### config.mk
export PLATFORM = ihp-sg13g2
export DESIGN_NAME = i4004_bus_master_flat
export DESIGN_NICKNAME = d
export VERILOG_FILES = /design/src/rtl/i4004_bus_master_if.sv /design/src/rtl/i4004_bus_master.sv /design/src/flat_wrapper.sv
export SDC_FILE = /design/constraint.sdc
export NUM_CORES = 1
export LEC_CHECK = 0
export BUFFER_PORTS_ARGS = -buffer_cell sg13g2_buf_4
export CAP_MARGIN = 30
export CORE_ASPECT_RATIO = 1.4
export CORE_UTILIZATION = 50
export CTS_BUF_LIST = sg13g2_buf_8
export CTS_CLUSTER_DIAMETER = 50
export DETAILED_ROUTE_END_ITERATION = 8
export GPL_ROUTABILITY_DRIVEN = 0
export GPL_TIMING_DRIVEN = 1
export PLACE_DENSITY_LB_ADDON = 0.3
export RECOVER_POWER = 50
export REMOVE_ABC_BUFFERS = 1
export SETUP_SLACK_MARGIN = 0.5
export SLEW_MARGIN = 20
export SYNTH_ARGS = -nofsm -noshare
export SYNTH_HDL_FRONTEND = slang
export SYNTH_SLANG_ARGS = --single-unit
export TNS_END_PERCENT = 10
### constraint.sdc
create_clock -name cp2 -period 1.1 [get_ports cp2]
set_input_delay 0.165 -clock cp2 [delete_from_list [all_inputs] [get_ports cp2]]
set_output_delay 0.165 -clock cp2 [all_outputs]
set_load 0.05 [all_outputs]
### src/rtl/i4004_bus_master_if.sv
// 4004-style multiplexed nibble bus shared by the
// bus master and its ROM/RAM responders.
interface i4004_bus_master_if;
  logic [3:0] data_in;
  logic [3:0] data_out;
  logic       data_oe;
  logic       sync;
  logic       cm_rom;
  logic       cm_ram;

  modport master (
    input  data_in,
    output data_out,
    output data_oe,
    output sync,
    output cm_rom,
    output cm_ram
  );

  modport slave (
    output data_in,
    input  data_out,
    input  data_oe,
    input  sync,
    input  cm_rom,
    input  cm_ram
  );
endinterface

### src/rtl/i4004_bus_master.sv
// 4004-style bus master: eight-phase instruction ring
// sequencing PC out, opcode fetch, SRC and I/O traffic.
module i4004_bus_master #(
  parameter logic [11:0] PC_RESET = 12'h000
) (
  input  logic                       cp2,
  input  logic                       reset,
  i4004_bus_master_if.master         bus,
  input  logic                       jmp_valid,
  input  logic [11:0]                jmp_addr,
  input  logic [7:0]                 src_pair,
  input  logic [3:0]                 wr_data,
  output logic [3:0]                 instr_opr,
  output logic [3:0]                 instr_opa,
  output logic                       instr_valid,
  output logic [3:0]                 rd_data,
  output logic                       rd_valid,
  output logic [11:0]                pc
);

  typedef enum logic [2:0] {
    A1, A2, A3, M1, M2, E1, E2, E3
  } state_t;

  state_t     state, state_nx;
  logic       active;
  logic [7:0] src_q;
  logic [3:0] wr_q;
  logic       is_src, is_wr, is_rd;

  // active stays low while reset is held, so outputs are quiet
  // and the ring resumes at A1 in the cycle after release
  always_ff @(posedge cp2) begin
    if (!reset) begin
      state  <= A1;
      active <= 1'b0;
    end else begin
      state  <= state_nx;
      active <= 1'b1;
    end
  end

  always_comb begin
    state_nx = A1;
    if (active) begin
      unique case (state)
        A1: state_nx = A2;
        A2: state_nx = A3;
        A3: state_nx = M1;
        M1: state_nx = M2;
        M2: state_nx = E1;
        E1: state_nx = E2;
        E2: state_nx = E3;
        E3: state_nx = A1;
      endcase
    end
  end

  assign is_src = (instr_opr == 4'h2) && instr_opa[0];
  assign is_wr  = (instr_opr == 4'hE) && !instr_opa[3];
  assign is_rd  = (instr_opr == 4'hE) && instr_opa[3];

  always_ff @(posedge cp2) begin
    if (!reset) begin
      pc        <= PC_RESET;
      instr_opr <= 4'h0;
      instr_opa <= 4'h0;
      rd_data   <= 4'h0;
      src_q     <= 8'h00;
      wr_q      <= 4'h0;
    end else if (active) begin
      if (state == M1)
        instr_opr <= bus.data_in;
      if (state == M2)
        instr_opa <= bus.data_in;
      if (state == E1) begin
        src_q <= src_pair;
        wr_q  <= wr_data;
        pc    <= jmp_valid ? jmp_addr : pc + 12'd1;
      end
      if (state == E2 && is_rd)
        rd_data <= bus.data_in;
    end
  end

  always_comb begin
    bus.data_out = 4'h0;
    bus.data_oe  = 1'b0;
    bus.sync     = 1'b0;
    bus.cm_rom   = 1'b0;
    bus.cm_ram   = 1'b0;
    instr_valid  = 1'b0;
    rd_valid     = 1'b0;
    if (active) begin
      unique case (state)
        A1: begin
          bus.data_oe  = 1'b1;
          bus.data_out = pc[3:0];
        end
        A2: begin
          bus.data_oe  = 1'b1;
          bus.data_out = pc[7:4];
        end
        A3: begin
          bus.data_oe  = 1'b1;
          bus.data_out = pc[11:8];
        end
        M1: ;
        M2: begin
          bus.cm_rom = 1'b1;
          bus.cm_ram = 1'b1;
        end
        E1: instr_valid = 1'b1;
        E2: begin
          if (is_src) begin
            bus.data_oe  = 1'b1;
            bus.data_out = src_q[7:4];
            bus.cm_rom   = 1'b1;
            bus.cm_ram   = 1'b1;
          end else if (is_wr) begin
            bus.data_oe  = 1'b1;
            bus.data_out = wr_q;
          end
        end
        E3: begin
          bus.sync = 1'b1;
          if (is_src) begin
            bus.data_oe  = 1'b1;
            bus.data_out = src_q[3:0];
          end
          rd_valid = is_rd;
        end
      endcase
    end
  end

endmodule

### src/flat_wrapper.sv
// flat-port wrapper written by rule: the top's interface ports become plain ports
module i4004_bus_master_flat 
#(
  parameter logic [11:0] PC_RESET = 12'h000
)
  (cp2, reset, jmp_valid, jmp_addr, src_pair, wr_data, instr_opr, instr_opa, instr_valid, rd_data, rd_valid, pc, bus_data_in, bus_data_out, bus_data_oe, bus_sync, bus_cm_rom, bus_cm_ram);
  i4004_bus_master_if bus_i ();
  input  logic cp2;
  input  logic reset;
  input  logic jmp_valid;
  input  logic [11:0] jmp_addr;
  input  logic [7:0] src_pair;
  input  logic [3:0] wr_data;
  output logic [3:0] instr_opr;
  output logic [3:0] instr_opa;
  output logic instr_valid;
  output logic [3:0] rd_data;
  output logic rd_valid;
  output logic [11:0] pc;
  input wire logic [$bits(bus_i.data_in)-1:0] bus_data_in;
  output wire logic [$bits(bus_i.data_out)-1:0] bus_data_out;
  output wire logic [$bits(bus_i.data_oe)-1:0] bus_data_oe;
  output wire logic [$bits(bus_i.sync)-1:0] bus_sync;
  output wire logic [$bits(bus_i.cm_rom)-1:0] bus_cm_rom;
  output wire logic [$bits(bus_i.cm_ram)-1:0] bus_cm_ram;
  assign bus_i.data_in = bus_data_in;
  assign bus_data_out = bus_i.data_out;
  assign bus_data_oe = bus_i.data_oe;
  assign bus_sync = bus_i.sync;
  assign bus_cm_rom = bus_i.cm_rom;
  assign bus_cm_ram = bus_i.cm_ram;
  i4004_bus_master #(.PC_RESET(PC_RESET)) u_core (.cp2(cp2), .reset(reset), .bus(bus_i), .jmp_valid(jmp_valid), .jmp_addr(jmp_addr), .src_pair(src_pair), .wr_data(wr_data), .instr_opr(instr_opr), .instr_opa(instr_opa), .instr_valid(instr_valid), .rd_data(rd_data), .rd_valid(rd_valid), .pc(pc));
endmodule
# ---- Yosys cells after proc, flatten, opt, wreduce, memory -nomap -nowiden
# Memories as Yosys holds them, arrays and structs flattened. A register that Yosys moved wholly into a read port is not among the register bits.
# Index checks and enable logic that the tools add are counted.
dict set report totals {
  n_memories 1
  input_bits 31
  romBits 24
  output_inout_bits 34
  ff_bits 37
}
dict set report op_classes {
  eq_ne 9
  addsub 1
  n_mux 20
  reduce_logical 13
}
# name words word_bits rd rd_ports_with_merged_regs write_ports line_no
set mem_list {}
lappend mem_list {{(no name shown)} 8 3 1 1 0 i4004_bus_master.sv:46} ;# unique case (state)
# operator count
set ops {}
lappend ops {{4-bit case mux with 5 select lines} 1}
lappend ops {{4-bit two-way mux} 4}
lappend ops {{12-bit by 1-bit adder with 12-bit output, second input constant} 1}
lappend ops {{3-bit equality test, second input constant} 4}
lappend ops {{1-bit two-way mux} 12}
lappend ops {{12-bit two-way mux} 1}
lappend ops {{2-bit AND reduction} 5}
lappend ops {{3-bit by 2-bit equality test with 1-bit output, second input constant} 2}
lappend ops {{4-bit by 2-bit equality test with 1-bit output, second input constant} 1}
lappend ops {{4-bit equality test, second input constant} 1}
lappend ops {{1-bit logical AND} 4}
lappend ops {{3-bit by 1-bit equality test with 1-bit output, second input constant} 1}
lappend ops {{3-bit zero test} 1}
lappend ops {{1-bit case mux with 3 select lines} 1}
lappend ops {{3-bit OR reduction} 1}
lappend ops {{1-bit zero test} 2}
lappend ops {{1-bit case mux with 2 select lines} 1}

# ---- Logic depth before layout (Yosys ltp)
# Gate-level depths: netlist (run 1).
dict set report logic_depth {
  word_depth 6
  mapped_depth 6
  ltp_nobuf 5
}

# ---- Least setup slack after synthesis (run 1)
# Ideal clock, no wire load.
dict set report synth_path {
  path_kind {flip-flop to output port}
  startpoint {register u_core.instr_opr[1]}
  endpoint {output bus_cm_rom}
  stages_incl_launch_ff 6
  required_time_ns 0.935
  t_arrival_ns 1.480
  slack_ns -0.545
  cell_sequence {dfrbpq_1 nand2b_1 nor3_2 inv_1 o21ai_1 buf_1}
}
dict set report synth_via {
  elab_chain_len 5
}
# item line_no
set synth_lines {}
lappend synth_lines {{start: declaration} i4004_bus_master.sv:13} ;# output logic [3:0] instr_opr,
lappend synth_lines {{start signal: assignment} i4004_bus_master.sv:73} ;# instr_opr <= bus.data_in;
lappend synth_lines {{4-bit by 2-bit equality test with 1-bit output} i4004_bus_master.sv:59} ;# assign is_src = (instr_opr == 4'h2) && instr_opa[0];
lappend synth_lines {{1-bit logical AND} i4004_bus_master.sv:59}
lappend synth_lines {{1-bit two-way mux} -}
lappend synth_lines {{1-bit case mux with 2 select lines} -}
lappend synth_lines {{1-bit two-way mux} -}
lappend synth_lines {{end: declaration} flat_wrapper.sv:24} ;# output wire logic [$bits(bus_i.cm_rom)-1:0] bus_cm_rom;
# No other way between the ends.

# ---- Worst setup path in the final report (run 1)
dict set report layout_path {
  startpoint {register u_core.instr_opr[0]}
  endpoint {output bus_data_out[1]}
}
dict set report layout_via {
  elab_chain_len 6
  elab_cells_between_ends 9
}
# item line_no
set layout_lines {}
lappend layout_lines {{4-bit equality test} i4004_bus_master.sv:60} ;# assign is_wr = (instr_opr == 4'hE) && !instr_opa[3];
lappend layout_lines {{1-bit logical AND} i4004_bus_master.sv:60}
lappend layout_lines {{4-bit two-way mux} i4004_bus_master.sv:120} ;# end else if (is_wr) begin
lappend layout_lines {{4-bit two-way mux} i4004_bus_master.sv:115} ;# if (is_src) begin
lappend layout_lines {{4-bit case mux with 5 select lines (*)} i4004_bus_master.sv:95} ;# unique case (state)
lappend layout_lines {{4-bit two-way mux (*)} i4004_bus_master.sv:94} ;# if (active) begin
lappend layout_lines {{end: declaration} flat_wrapper.sv:21} ;# output wire logic [$bits(bus_i.data_out)-1:0] bus_data_out;
# Every way passes the cells marked *; elsewhere a longest branch is shown, timed or not.

==> impl_metrics.toml, run 1 <==
[cells_and_area]
antenna_cells = 0
layout.nets = 466
fin_area_um2 = 6900
finalNonFillerCells = 433
fill_cells = 281
areaGrowthSynthToFinish_pct = 58.8
drive_gt1_frac = 0.400

[clock_network]
tritoncts.num_buffers = 9
worst_setup_hold_path_clk_slew_ns = 0.03
worstSkewPairLatency_ns = 0.17
numClockSinks = 40
root_buffer = "buf_8"
htree_num_levels = 3
ctsLongestPathBuffers = 2
ctsHoldBuffers = 0
clock_tree_from_tritoncts = "done"

[grt]
gr_util_all_layers = 0.0935
antenna_found_initial = 0
grt_overflow_total = 0
grt_first_pass_wirelength_um = 17100
grt_start_max_net_pins = 9
first_global_vias = 2520

[floorplanning]
start_util = 0.525
fp.dieH_um = 145
well_tap_count = 0
coreArea_um2 = 8280
fp.dieW_um = 114
floorplan.io_pins = 65
die_area_um2 = 16500
std_cell_rows = 28

[synth]
synthFlopType = "dfrbpq_1"
post_synthesis_cell_area_um2 = 4350
yosysWarnings = 1
yosys-top-cells-area = "dfrbpq_1 (45%), nand2_1 (6.8%), a21oi_1 (6.3%), mux2_1 (4.6%), o21ai_1 (4.6%)"
top_area_cell_type_share_of_the_netlist_area = 0.451
netlist-cell-type-count = 36
netlist_instances = 281
average_cell_area_after_synthesis_um2 = 15.5
yosys_register_bits = 40
synth_seq_area_share = 0.451
netlist.top_cell.by_area = "dfrbpq_1"

[placed_design]
post-dp-hpwl_um = 8210
portBuffers = 64
placed_cells = 417
preCtsSetupSlack_ns = -0.0306
dpl_cell_area_um2 = 5810

[worst_setup_path]
r2r-start = "u_core.state[1]"
critical_path.startpoint_type = "flop"
critical_path_class = "flop to output pin"
required_ns = 0.94
launch_point_of_the_critical_path = "u_core.instr_opr[0]"
critical_path.endpoint_type = "output pin"
worst-endpoint-arrival_ns = 1.19
worst-path-max-fanout = 5

[timing]
achievable-frequency_mhz = 736
worst_slack_ns = -0.259
timing.final.max_slew_violations = 0
grt_setup_unrepaired = "true"
final-hold-violation-count = 0
fanout_violations = 0
slew_headroom = 0.885
skew_ns = 0.00338
period_share = 1.24
tightest_slew_ns = 0.290
finalSetupViolCount = 10
minimum_clock_period_ns = 1.36

[run_status]
failed_checks = "negative setup slack"
run_status = "finished with violations"

[route]
drt-initial-drc-count = 382
route.antenna.remaining_nets = 0
drt_pre_antenna_iters = 4
drc = 0
routed_wl_um = 12100
post_drt_via_cell_ratio = 6.27
num_vias = 2714
detail_route.wl_per_cell_um = 27.9

[power_and_ir_drop]
p_leak_nw = 163
irDropWorstVdd_mv = 3.06
power.density_nw_per_um2 = 458

[worst_hold_path]
hold_path_startpoint = "src_pair[4]"
worstHoldPathType = "input port to flop"

[flow_run]
count_of_maximum_capacitance_violations = 0
==> flip-flops by register name, summed over array words and instances (netlist names) <==
name              flops
u_core.active         1
u_core.instr_opa      4
u_core.instr_opr      4
u_core.pc            12
u_core.rd_data        4
u_core.src_q          8
u_core.state          3
u_core.wr_q           4
==> worst paths after layout <==
check / endpoint / slack (ns) / depth (start not counted)
max reg2reg: u_core.pc[9] / -0.05 / 7
min reg2reg: u_core.wr_q[3] / 0.30 / 2
min: u_core.src_q[4] / 0.17 / 3
max: bus_data_out[1] / -0.26 / 7
==> Yosys cell counts (3+ instances only) <==
| cell type | instances |
|---|---|
| a21oi_1 | 30 |
| a221oi_1 | 8 |
| a22oi_1 | 10 |
| and2_1 | 15 |
| and3_1 | 9 |
| buf_1 | 8 |
| buf_2 | 6 |
| dfrbpq_1 | 40 |
| inv_1 | 14 |
| mux2_1 | 11 |
| nand2_1 | 41 |
| nand2b_1 | 5 |
| nand3_1 | 6 |
| nor2_1 | 10 |
| nor3_1 | 15 |
| nor4_2 | 3 |
| o21ai_1 | 22 |
| or3_1 | 3 |
==> per-stage QoR <==
stage,hold WS [ns],util,setup TNS (ns),total power (W)
5_1_grt,0.156,0.833,-2.44,0.00325
6_report,0.165,0.833,-1.72,0.00316
3_5_place_dp,0.286,0.701,-0.118,0.00215
3_3_place_gp,0.286,0.701,-0.00645,0.00215
4_1_cts,0.102,0.823,-1.11,0.00315
2_1_floorplan,0.197,-,-7.61,0.00205
==> placed cells by master (no fill, tap or decap), types with 2 or more instances in the layout <==
cell,n
buf_8,41
tiehi,40
buf_1,36
buf_4,35
nand2_1,26
dfrbpq_2,24
o21ai_1,22
nand2_2,16
a21oi_1,16
dfrbpq_1,16
a21oi_2,15
and2_1,14
inv_1,13
mux2_1,11
a22oi_1,10
buf_2,10
nor3_2,9
and3_1,9
nor3_1,8
nor2_1,8
a221oi_1,8
buf_16,8
nand3_1,6
nand2b_1,4
nor4_2,3
or3_1,3
nor2b_2,2
inv_4,2
nand2b_2,2
or2_1,2
nor2_2,2
a21o_1,2
nand4_1,2
and4_1,2
==> routing by layer <==
layer / GRT usage / part of all wire / routed length, um
Metal3: 0.125 / 0.36 / 4370
Metal5: 0 / 0 / 0
Metal4: 0.000554 / 0.089 / 1070
Metal2: 0.262 / 0.55 / 6630
==> cell families (layout without fill, tap and decap cells) <==
kind of cell,after synthesis,in the layout,synth area share
buffers and inverters,32,145,0.0593
AO/OA/AOI/OAI,73,73,0.169
XOR/XNOR,1,1,0.00334
AND/OR/NAND/NOR,122,122,0.265
other,1,40,0.00167
multiplexers,12,12,0.0505
flip-flops,40,40,0.451
==> power breakdown <==
group          total, W  internal [W]  switching [W]
clock          0.000987      0.000600       0.000387
combinational  0.000184     0.0000886      0.0000952
sequential      0.00199       0.00198     0.00000558
total           0.00316       0.00267       0.000487
==> worst max-delay path, cell delays in order (launching register included) <==
cell	delay [ns]
dfrbpq_1	0.17
nand2b_2	0.14
buf_1	0.11
nor3_1	0.14
buf_2	0.15
a22oi_1	0.07
a21oi_1	0.13
buf_8	0.12
==> final cells by class <==
type,instances,area [um2],area share
flip-flops and latches,40,2000,0.290
clock buffers,9,212,0.0308
multi-input cells,208,2320,0.337
inverters,15,92.5,0.0134
tie cells,40,290,0.0421
repair buffers,121,1980,0.287
==> repair_timing <==
action | in CTS | in global routing
gates resized for setup | 121 | 18
setup buffers | 3 | 4
pin swaps | 50 | 20
endpoints found under the setup margin | 72 | 72
Note: power is estimated with default switching activity, not from simulation.
==> run 2, diff against run 1 <==
- clock period: 1.1 -> 1.7 ns (I/O delays scaled with it)
==> run 2 against run 1 <==
The run now ends clean. Via count decreased by 10%. Clock-buffer cell count unchanged. Routed wire length decreased by 16%. Global-route usage decreased by 0.94 points. Sequential power decreased by 36%. Worst setup slack improved by 0.49 ns. Clock skew increased by 0.0019 ns. Largest power group unchanged. Cell area decreased by 16%. Non-clock buffer count decreased by 24. Sequential share of layout area increased by 5.0 points. Highest routed layer is now Metal5. First-iteration DRC count decreased by 41%.
==> impl_metrics.toml, run 2 (same netlist as run 1, synthesis figures left out) <==
[run_status]
run_status = "completed"

[floorplanning]
fp.dieW_um = 114
coreArea_um2 = 8280
floorplan.io_pins = 65
std_cell_rows = 28
start_util = 0.525
well_tap_count = 0
die_area_um2 = 16500
fp.dieH_um = 145

[route]
route.antenna.remaining_nets = 0
drt_pre_antenna_iters = 4
detail_route.wl_per_cell_um = 24.9
routed_wl_um = 10200
num_vias = 2432
metal3_wirelength_um = 3890
drc = 0
drt-initial-drc-count = 224
detailroute.wirelength.metal4_um = 634
post_drt_via_cell_ratio = 5.95
routedLengthmetal2_um = 5630

[clock_network]
clock_tree_from_tritoncts = "done"
worstSkewPairLatency_ns = 0.17
tritoncts.num_buffers = 9
htree_num_levels = 3
ctsHoldBuffers = 0
numClockSinks = 40
ctsLongestPathBuffers = 2
root_buffer = "buf_8"
worst_setup_hold_path_clk_slew_ns = 0.03

[grt]
grt_start_max_net_pins = 9
grt_overflow_total = 0
grt_first_pass_wirelength_um = 15400
antenna_found_initial = 0
gr_util_all_layers = 0.0841
first_global_vias = 2359

[worst_setup_path]
critical_path.endpoint_type = "output pin"
worst-endpoint-arrival_ns = 1.22
worstRegToRegCells = 7
worst-path-max-fanout = 8
critical_path.startpoint_type = "flop"
required_ns = 1.44
critical_path_class = "flop to output pin"

[timing]
timing.final.max_slew_violations = 0
period_share = 0.866
final-hold-violation-count = 0
fanout_violations = 0
skew_ns = 0.00532
slew_headroom = 0.885
grt_setup_unrepaired = "true"
minimum_clock_period_ns = 1.47
achievable-frequency_mhz = 679
tightest_slew_ns = 0.288
finalSetupViolCount = 0

[worst_hold_path]
hold_depth = 3
worstHoldPathType = "input port to flop"

[power_and_ir_drop]
power.density_nw_per_um2 = 348
p_leak_nw = 184
irDropWorstVdd_mv = 2.46

[placed_design]
portBuffers = 64
placed_cells = 389
dpl_cell_area_um2 = 5540
post-dp-hpwl_um = 7690

[flow_run]
count_of_maximum_capacitance_violations = 0

[cells_and_area]
finalNonFillerCells = 409
mostFrequentLayoutCells = "buf_1 (50), nand2_1 (40), tiehi (40)"
layout.nets = 442
fin_area_um2 = 5790
largest_reg_flops = 12
top_register = "u_core.pc"
reg.largest.list = "u_core.pc: 12 flops, u_core.src_q: 8 flops"
areaGrowthSynthToFinish_pct = 33.2
drive_gt1_frac = 0.203
final_common_cell = "buf_1"
antenna_cells = 0
==> run 2: cell count changes in the layout (fill, tap and decap cells not counted), sizes merged <==
cell | previous run | this run
buf | 130 | 106
==> run 2: area by class of cell <==
| cell class | instances | area, um2 |
|---|---|---|
| flip-flops and latches | 40 | 1970 |
| clock buffers | 9 | 212 |
| fillers | 434 | 2490 |
| inverters | 15 | 83.5 |
| tie cells | 40 | 290 |
| repair buffers | 97 | 1060 |
| multi-input cells | 208 | 2170 |
==> run 2: path summary, 6_finish.rpt <==
path | start | to | slack, ns
setup / recovery | u_core.state[1] | bus_data_out[1] | 0.23
hold / removal | src_pair[7] | u_core.src_q[7] | 0.25
setup reg to reg | u_core.state[1] | u_core.wr_q[2] | 0.42
hold reg to reg | u_core.src_q[5] | u_core.src_q[5] | 0.30
==> run 2: worst max-delay path: stages (launching register included) <==
cell and delay [ns]:
dfrbpq_1 0.24, nor2b_1 0.17, buf_2 0.15, and3_1 0.15, a22oi_1 0.10, a21oi_2 0.12
buf_8 0.11
==> run 2: timing repair <==
action                     CTS  global route
setup buffers                6             5
gates resized for setup     21            12
setup endpoints to repair   26            32
pin swaps                    9            10
gates cloned                 0             0
==> run 2: where the power goes <==
part,internal [W],switching (W)
combinational,0.0000484,0.0000524
sequential,0.00128,0.00000408
clock,0.000388,0.000243
==> run 2: per-layer routing <==
layer / share of wire / vias up / GRT usage
Metal3: 0.38 / 96 / 0.119
Metal2: 0.55 / 1087 / 0.226
Metal4: 0.062 / 5 / 0.00139
Metal5: 0.0026 / - / 0
Metal1: - / 1244 / -
==> run 2: metrics by stage <==
stage	hold WS [ns]	power (W)	utilization	setup TNS, ns	worst slack, ns
floorplan	0.277	0.00133	-	-0.309	-0.154
global placement	0.288	0.00139	0.670	0	0.387
detailed placement	0.293	0.00139	0.670	0	0.317
CTS	0.237	0.00202	0.713	0	0.311
global route	0.250	0.00208	0.699	0	0.137
finish	0.254	0.00202	0.699	0	0.227
==> run 3, diff against run 2 <==
- CORE_ASPECT_RATIO: 1.4 -> unset
- clock period: 1.7 -> 1.3 ns (I/O delays scaled with it)
==> run 3 against run 2 <==
The flow now finishes with violations (negative setup slack). Non-clock buffer count up 15. Clock power increased by 33%. Utilization increased by 8.7 points. Critical path type unchanged.
==> impl_metrics.toml, run 3 (same netlist as run 1, synthesis figures left out) <==
[timing]
final.setup.tns_ns = -0.0623
finalHoldWorstSlack_ns = 0.189
worst_slack_ns = -0.0428
timing.final.max_slew_violations = 0
tightest_slew_ns = 0.291
grt_setup_unrepaired = "true"
finalSetupViolCount = 3
skew_ns = 0.00484
final-hold-violation-count = 0
achievable-frequency_mhz = 745
minimum_clock_period_ns = 1.34
slew_headroom = 0.884
period_share = 1.03
fanout_violations = 0

[route]
drt-initial-drc-count = 173
drt_pre_antenna_iters = 4
route.antenna.remaining_nets = 0
routed_wl_um = 10700
drc = 0
detail_route.wl_per_cell_um = 25.3
post_drt_via_cell_ratio = 5.99
num_vias = 2540
metal3_wirelength_um = 4140
routedLengthmetal2_um = 5950
detailroute.wirelength.metal4_um = 645

[power_and_ir_drop]
clock_power_share = 0.314
cellInternalPower_w = 0.00225
power.share.switching = 0.155
netSwitchingPower_w = 0.000414
combPwrFrac = 0.057
seqPwrFrac = 0.629
p_leak_nw = 179
finalPower_w = 0.00267
irDropWorstVdd_mv = 7.56
power.density_nw_per_um2 = 404

[floorplanning]
fp.dieW_um = 128
coreArea_um2 = 8400
well_tap_count = 0
std_cell_rows = 24
floorplan.io_pins = 65
fp.dieH_um = 128
start_util = 0.517
die_area_um2 = 16400

[cells_and_area]
antenna_cells = 0
multi_input_comb_area_um2 = 2350
areaGrowthSynthToFinish_pct = 52.0
largest_reg_flops = 12
drive_gt1_frac = 0.396
fill_cells = 323
final_common_cell = "buf_4"
area_taken_by_flip_flops_and_latches_um2 = 1980
mostFrequentLayoutCells = "buf_4 (52), tiehi (40), dfrbpq_1 (27)"
reg.largest.list = "u_core.pc: 12 flops, u_core.src_q: 8 flops"
top_register = "u_core.pc"
final_util = 0.786
layout.nets = 457

[worst_setup_path]
critical_path_class = "flop to output pin"
critical_path.startpoint_type = "flop"
worst-endpoint-arrival_ns = 1.15
required_ns = 1.11
worst-path-max-fanout = 8
critical_path.endpoint_type = "output pin"
worstRegToRegCells = 8

[clock_network]
tritoncts.num_buffers = 9
htree_num_levels = 3
ctsLongestPathBuffers = 2
ctsHoldBuffers = 0
worst_setup_hold_path_clk_slew_ns = 0.03
numClockSinks = 40
clock_tree_from_tritoncts = "done"
worstSkewPairLatency_ns = 0.17
root_buffer = "buf_8"

[run_status]
run_status = "finished with violations"
failed_checks = "negative setup slack"

[worst_hold_path]
worstHoldPathType = "input port to flop"
hold_depth = 3

[grt]
grt_start_max_net_pins = 9
antenna_found_initial = 0
gr_util_all_layers = 0.0899
first_global_vias = 2497
grt_overflow_total = 0
grt_first_pass_wirelength_um = 16100

[placed_design]
post-dp-hpwl_um = 7470
portBuffers = 64
preCtsSetupSlack_ns = 0.0884

[flow_run]
count_of_maximum_capacitance_violations = 0
run 3: changes by cell type in the layout (fill, tap and decap cells not counted), moves of 7 or more:
cell / before / now
buf_4: 37 / 52
dfrbpq_2: 6 / 13
buf_2: 5 / 12
a21oi_2: 5 / 19
dfrbpq_1: 34 / 27
nand2_1: 40 / 25
buf_8: 14 / 26
nand2_2: 2 / 17
a21oi_1: 26 / 12
buf_1: 50 / 26
run 3: final cells by class:
| type | instances | area share |
|---|---|---|
| Timing Repair Buffer | 112 | 0.254 |
| Inverter | 15 | 0.0132 |
| Multi-Input combinational cell | 208 | 0.356 |
| Sequential cell | 40 | 0.300 |
| Clock buffer | 9 | 0.0321 |
| Tie cell | 40 | 0.0440 |
run 3: power by group through the flow:
| stage | registers [W] | clock network [W] | logic, W |
|---|---|---|---|
| after floorplan | 0.00169 | 0 | 0.0000428 |
| after global placement | 0.00169 | 0 | 0.000125 |
| after detailed placement | 0.00169 | 0 | 0.000126 |
| after CTS | 0.00168 | 0.000847 | 0.000142 |
| after global routing | 0.00168 | 0.000903 | 0.000165 |
| final | 0.00168 | 0.000839 | 0.000153 |
run 3: layer usage:
metal   global-route usage  share of wire
Metal3               0.122           0.39
Metal5                   0              0
Metal4             0.00117          0.060
Metal2               0.252           0.55
run 3: path summary, 6_finish.rpt:
path	slack, ns	to	from
min	0.19	u_core.src_q[0]	src_pair[0]
min reg2reg	0.31	u_core.src_q[4]	u_core.src_q[4]
max reg2reg	0.18	u_core.pc[0]	u_core.state[1]
max	-0.04	bus_data_out[0]	u_core.state[1]
run 3: through the flow:
step	std cells	area, um2
final	424	6600
after global routing	424	6600
after CTS	422	6440
after detailed placement	400	5660
after global placement	400	5660
after floorplan	303	4450
run 3: timing repair:
item | CTS | global route
endpoints found under the setup margin | 50 | 52
resized for setup | 82 | 27
pin swaps | 59 | 46
hold endpoints to repair | 0 | 0
setup buffers | 13 | 2
run 3: worst max-delay path, stage by stage, from the launching register on:
cell and delay [ns]:
dfrbpq_2 0.22, nor2b_2 0.13, buf_4 0.12, and3_1 0.15, a22oi_1 0.14, a21oi_2 0.11
buf_8 0.11
